### src/rtl/reorder_buffer.sv
// reorder_buffer: circular in-order retire buffer with multi-lane dispatch, CDB completion and mispredict flush
module reorder_buffer #(
  parameter int WAYS = 4,
  parameter int ROB_SIZE = 32,
  parameter int PRF = 64,
  localparam int P = $clog2(PRF),
  localparam int R = $clog2(ROB_SIZE)
) (
  input  logic                     clock,
  input  logic                     reset,
  input  logic [WAYS-1:0]          dis_valid,
  input  logic [WAYS-1:0]          dis_wr,
  input  logic [WAYS-1:0][4:0]     dis_arf,
  input  logic [WAYS-1:0][P-1:0]   dis_prf,
  output logic [WAYS-1:0]          dis_ready,
  output logic [WAYS-1:0][R-1:0]   dis_rob_idx,
  input  logic [WAYS-1:0]          cdb_valid,
  input  logic [WAYS-1:0][R-1:0]   cdb_rob_idx,
  input  logic [WAYS-1:0]          cdb_mispredict,
  output logic [WAYS-1:0]          retire_en,
  output logic [WAYS-1:0]          retire_wr,
  output logic [WAYS-1:0][4:0]     retire_arf,
  output logic [WAYS-1:0][P-1:0]   retire_prf,
  output logic                     except
);
  logic [R-1:0] head, tail;
  logic [R:0] count, free, n_acc, n_ret;
  logic [ROB_SIZE-1:0] occ, comp, misp, wr_q;
  logic [4:0] arf_q [ROB_SIZE];
  logic [P-1:0] prf_q [ROB_SIZE];
  logic [WAYS-1:0] acc;
  logic [R-1:0] hidx [WAYS];
  logic go, ok;
  always_comb begin
    free = (R+1)'(ROB_SIZE) - count;
    n_acc = '0;
    n_ret = '0;
    except = 1'b0;
    go = 1'b1;
    for (int i = 0; i < WAYS; i++) begin
      hidx[i] = head + R'(i);
      retire_en[i] = go & occ[hidx[i]] & comp[hidx[i]];
      go = retire_en[i] & ~misp[hidx[i]];
      except = except | (retire_en[i] & misp[hidx[i]]);
      n_ret = n_ret + (R+1)'(retire_en[i]);
      retire_wr[i] = retire_en[i] & wr_q[hidx[i]] & (|arf_q[hidx[i]]);
      retire_arf[i] = retire_en[i] ? arf_q[hidx[i]] : '0;
      retire_prf[i] = retire_en[i] ? prf_q[hidx[i]] : '0;
    end
    // dispatch lanes are accepted only as an unbroken run from lane 0
    ok = ~except;
    for (int i = 0; i < WAYS; i++) begin
      dis_rob_idx[i] = tail + R'(i);
      dis_ready[i] = free > (R+1)'(i);
      acc[i] = ok & dis_valid[i] & dis_ready[i];
      ok = acc[i];
      n_acc = n_acc + (R+1)'(acc[i]);
    end
  end
  always_ff @(posedge clock) begin
    if (reset) begin
      head <= '0;
      tail <= '0;
      count <= '0;
      occ <= '0;
      comp <= '0;
      misp <= '0;
    end else begin
      for (int i = 0; i < WAYS; i++)
        if (cdb_valid[i] && occ[cdb_rob_idx[i]]) begin
          comp[cdb_rob_idx[i]] <= 1'b1;
          misp[cdb_rob_idx[i]] <= cdb_mispredict[i];
        end
      for (int i = 0; i < WAYS; i++)
        if (retire_en[i]) begin
          occ[hidx[i]] <= 1'b0;
          comp[hidx[i]] <= 1'b0;
          misp[hidx[i]] <= 1'b0;
        end
      if (except) begin
        head <= head + R'(n_ret);
        tail <= head + R'(n_ret);
        count <= '0;
        occ <= '0;
        comp <= '0;
        misp <= '0;
      end else begin
        head <= head + R'(n_ret);
        tail <= tail + R'(n_acc);
        count <= count + n_acc - n_ret;
        for (int i = 0; i < WAYS; i++)
          if (acc[i]) begin
            occ[dis_rob_idx[i]] <= 1'b1;
            comp[dis_rob_idx[i]] <= 1'b0;
            misp[dis_rob_idx[i]] <= 1'b0;
            wr_q[dis_rob_idx[i]] <= dis_wr[i];
            arf_q[dis_rob_idx[i]] <= dis_arf[i];
            prf_q[dis_rob_idx[i]] <= dis_prf[i];
          end
      end
    end
  end
endmodule

### config.mk
export PLATFORM = asap7
export DESIGN_NAME = reorder_buffer
export DESIGN_NICKNAME = d
export VERILOG_FILES = /design/src/rtl/reorder_buffer.sv
export SDC_FILE = /design/constraint.sdc
export NUM_CORES = 2
export LEC_CHECK = 0
export ABC_AREA = 1
export BUFFER_PORTS_ARGS = -buffer_cell BUFx2_ASAP7_75t_R
export CAP_MARGIN = 20
export CELL_PAD_IN_SITES_DETAIL_PLACEMENT = 0
export CELL_PAD_IN_SITES_GLOBAL_PLACEMENT = 2
export CORE_AREA = 0.8 0.8 50.6 50.8
export CORNER = BC
export CTS_CLUSTER_SIZE = 12
export DETAILED_ROUTE_END_ITERATION = 10
export DIE_AREA = 0 0 51.4 51.6
export PLACE_DENSITY_LB_ADDON = 0.3
export REMOVE_ABC_BUFFERS = 1
export SETUP_SLACK_MARGIN = 20.0
export SKIP_CTS_REPAIR_TIMING = 1
export SLEW_MARGIN = 30
export SYNTH_ARGS = -nofsm -noshare
export SYNTH_HDL_FRONTEND = slang
export SYNTH_SLANG_ARGS = --single-unit
export TNS_END_PERCENT = 5
### constraint.sdc
# times in ps, capacitances in fF
create_clock -name clock -period 1830 [get_ports clock]
set_input_delay 274.5 -clock clock [delete_from_list [all_inputs] [get_ports clock]]
set_output_delay 274.5 -clock clock [all_outputs]
set_load 1 [all_outputs]
==> metrics.md <==
| Metric | Value |
|---|---|
| Final WL | `45,900 um` |
| Data required, critical path | `1893 ps` |
| Initial detailed-routing violation count | `1,671` |
| FF-to-FF setup slack | `721 ps` |
| H-tree levels | `2` |
| Area leader, netlist | `DFFHQNx1` |
| Cell depth of the worst flop-to-flop path | `25` |
| Die area | `2650 um^2` |
| PwrDens | `2030 nW/um^2` |
| Synth area leaders | `DFFHQNx1 (16%), NOR2x1 (14%), NAND2x1 (11%)` |
| GRT Total Usage | `0.198` |
| Clock Skews | `9.38 ps` |
| First-pass GRT wire length | `58,500 um` |
| Endpoints failing hold | `0` |
| Worst Setup SP | `head[0]` |
| Post-synthesis instance total | `8,647` |
| Kind of critical path | `flip-flop to flip-flop` |
| Total gr overflow | `0` |
| RSZ-0062 raised after global routing | `no` |
| Number of antenna diodes | `0` |
| Warnings, synthesis | `1` |
| Sequential-to-total area share from yosys stat | `0.158` |
| Crit Reg-Reg Endpoint | `wr_q[13]` |
| Async SR Flop Fraction | `0` |
| Cell Rows | `185` |
| Leak pwr | `622 nW` |
| # clock sinks | `496` |
| Layout Area Growth over Synthesis | `1.22%` |
| RR Startpoint | `head[0]` |
| Post-Syn Area | `914 um^2` |
| Core Region | `2490 um^2` |
| Max_cap viols | `0` |
| DR vias/cell | `10.0` |
| Worst setup path endpoint | `wr_q[13]` |
| Die Y | `51.6 um` |
| Largest net degree at the start of global routing | `123` |
| Critical Path Sink Type | `flip-flop` |
| Slew Viols, Final | `0` |
| DRC | `0` |
| Placed wire-length estimate | `33,700 um` |
| Mapped Avg Cell Area | `0.106 um^2` |
| Count leader, synth | `NOR2x1` |
| Synth cell types | `44` |
| Design Power | `1.87 mW` |
| CP max FO | `53` |
| CTS max path bufs | `3` |
| Register area | `145 um^2` |
| Initial Utilization | `0.367` |
| Comb power frac | `0.397` |
| Switching portion of total power | `0.396` |
| Drt pass-1 iters | `7` |
| Post-route ant nets | `0` |
| Final #Nets | `8,359` |
| Max_slew headroom | `0.225` |
| Number of global-route vias before repair | `68,700` |
| Psw | `742 uW` |
| Flops & latches, synth | `496` |
| Routed wire per std cell | `5.25 um` |
| Endpoints failing setup | `0` |
| Root Buffer Master | `BUFx16f` |
| Min Tclk post-route | `1109 ps` |
| CP arrival | `1172 ps` |
| Share of the synthesized area in the top cell type | `0.158` |
| Peak Freq | `902 MHz` |
| Clock transition at path regs | `12 ps` |
| FILL cells | `12,900` |
| Routability congestion estimate from global placement | `0.695` |
| Slew at the pin closest to its max-slew limit | `248 ps` |
| Multi-input logic area | `682 um^2` |
| Clock Latency Late Sink | `80 ps` |
| Critical path launch point type | `flip-flop` |
| Placed inst area | `897 um^2` |
| Post-route clock period utilization | `0.606` |
| CTS tree | `done` |
| I/O Pins | `159` |
| Flop pwr share | `0.313` |
| Maximum vdd drop | `1.19 mV` |
| Power share of the clock group | `0.290` |
| P_int | `1.13 mW` |
| Total CTS buffers | `47` |
| Finished Cell Area | `925 um^2` |
| DIE WIDTH | `51.4 um` |
| Status | `complete, no violations` |
| Worst hold path class | `flip-flop to flip-flop` |
| Post-synth top flop | `DFFHQNx1` |
| Share of cells above drive strength 1 | `0.136` |
| Vias | `87,400` |
| Commonest cells post-synth | `NOR2x1 (1,510), NAND2x1 (1,198), AO21x1 (805)` |
| Port buffer count | `158` |
## cells by family (layout without fill, tap and decap cells)
family,Yosys count,count (layout),share of synthesized area
simple gates,3752,3752,0.374
flops,496,496,0.158
buf+inv,1466,1097,0.0958
xor+xnor,24,24,0.00423
fa+ha+maj,9,9,0.00201
compound gates,2900,2900,0.365
## layout make-up
| type | instances | area share |
|---|---|---|
| Clock buffer | 56 | 0.0227 |
| Clock inverter | 3 | 0.000914 |
| Inverter | 739 | 0.0354 |
| Multi-Input combinational cell | 6685 | 0.737 |
| Sequential cell | 496 | 0.156 |
| Tap cell | 463 | 0.0146 |
| Timing Repair Buffer | 299 | 0.0329 |
## state kept, by name, indices dropped and copies added (netlist names)
name	flops
arf_q	160
prf_q	192
wr_q	32
comp	32
count	6
tail	5
head	5
misp	32
occ	32
## worst min path at each step
stage | from | end | slack [ps] | cells past startpoint
3_3_place_gp | wr_q[0] | wr_q[0] | 36 | 1
4_1_cts | wr_q[0] | wr_q[0] | 37 | 1
3_5_place_dp | wr_q[0] | wr_q[0] | 37 | 1
5_1_grt | wr_q[0] | wr_q[0] | 38 | 1
2_1_floorplan | wr_q[0] | wr_q[0] | 35 | 1
6_report | wr_q[0] | wr_q[0] | 37 | 1
## metrics by stage
step | std cells | worst slack [ps] | utilization | hold slack [ps] | TNS, ps
2_1_floorplan | 7920 | -3312 | - | 35.5 | -1701250
4_1_cts | 8720 | 763 | 0.370 | 37.2 | 0
3_3_place_gp | 8642 | 784 | 0.359 | 36.3 | 0
3_5_place_dp | 8661 | 755 | 0.361 | 36.8 | 0
5_1_grt | 8741 | 748 | 0.372 | 38.3 | 0
6_report | 8741 | 721 | 0.372 | 37.1 | 0
## per-layer routing
metal  vias to the layer above  global-route usage  wire length (um)
M7                           -                   0                20
M6                          12                   0                18
M1                       28300                   -                 -
M5                          42              0.0584              2190
M3                        8507               0.386             20900
M4                        1104               0.101              7250
M2                       49500               0.425             15500
## critical path: stages (launching register included)
cell and delay [ps]:
DFFHQNx3 96, INVx5 36, BUFx6f 31, BUFx16f 27, NAND2x1 40, AOI21x1 12, NOR2x1 13, AOI21x1 12
NOR2x1 11, NAND2x1 17, NAND2x2 24, NOR3x2 14, BUFx3 29, NAND3x2 56, NOR2x2 28, NOR3x2 56
NAND3x2 35, BUFx3 34, NOR2x2 74, BUFx3 54, NAND2x2 35, NOR2x1 58, INVx1 15, NAND2x1 64
NOR2x1 23, AOI21x1 13
## layout by cell type (no fill, tap or decap), types with 3 or more instances in the layout
| cell | count |
|---|---|
| NOR2x1 | 1508 |
| NAND2x1 | 1198 |
| AO21x1 | 805 |
| INVx1 | 715 |
| OAI21x1 | 685 |
| DFFHQNx1 | 495 |
| AOI21x1 | 455 |
| AND3x1 | 434 |
| AND2x2 | 317 |
| OA21x2 | 306 |
| AOI211x1 | 238 |
| BUFx2 | 166 |
| AO22x1 | 133 |
| AO221x1 | 98 |
| BUFx3 | 89 |
| NAND3x1 | 62 |
| OR4x1 | 53 |
| AOI22x1 | 47 |
| AO32x1 | 46 |
| BUFx24 | 43 |
| NOR3x1 | 41 |
| AND5x1 | 31 |
| AOI221x1 | 27 |
| OAI22x1 | 25 |
| NOR2x2 | 22 |
| BUFx6f | 22 |
| XOR2x2 | 21 |
| OA211x2 | 21 |
| INVx2 | 20 |
| NAND2x2 | 20 |
| OR5x1 | 20 |
| BUFx16f | 20 |
| AND4x1 | 18 |
| BUFx10 | 14 |
| OA22x2 | 13 |
| OR2x2 | 12 |
| OR3x1 | 9 |
| FAx1 | 9 |
| NAND3x2 | 5 |
| XNOR2x2 | 3 |
## power groups by stage
stage / logic [mW] / registers (mW) / clock network, mW
6_report: 0.745 / 0.586 / 0.543
3_3_place_gp: 0.721 / 0.598 / 0
3_5_place_dp: 0.725 / 0.598 / 0
2_1_floorplan: 0.521 / 0.590 / 0
4_1_cts: 0.727 / 0.586 / 0.541
5_1_grt: 0.756 / 0.589 / 0.554
Power figures use the tool's default switching activity.
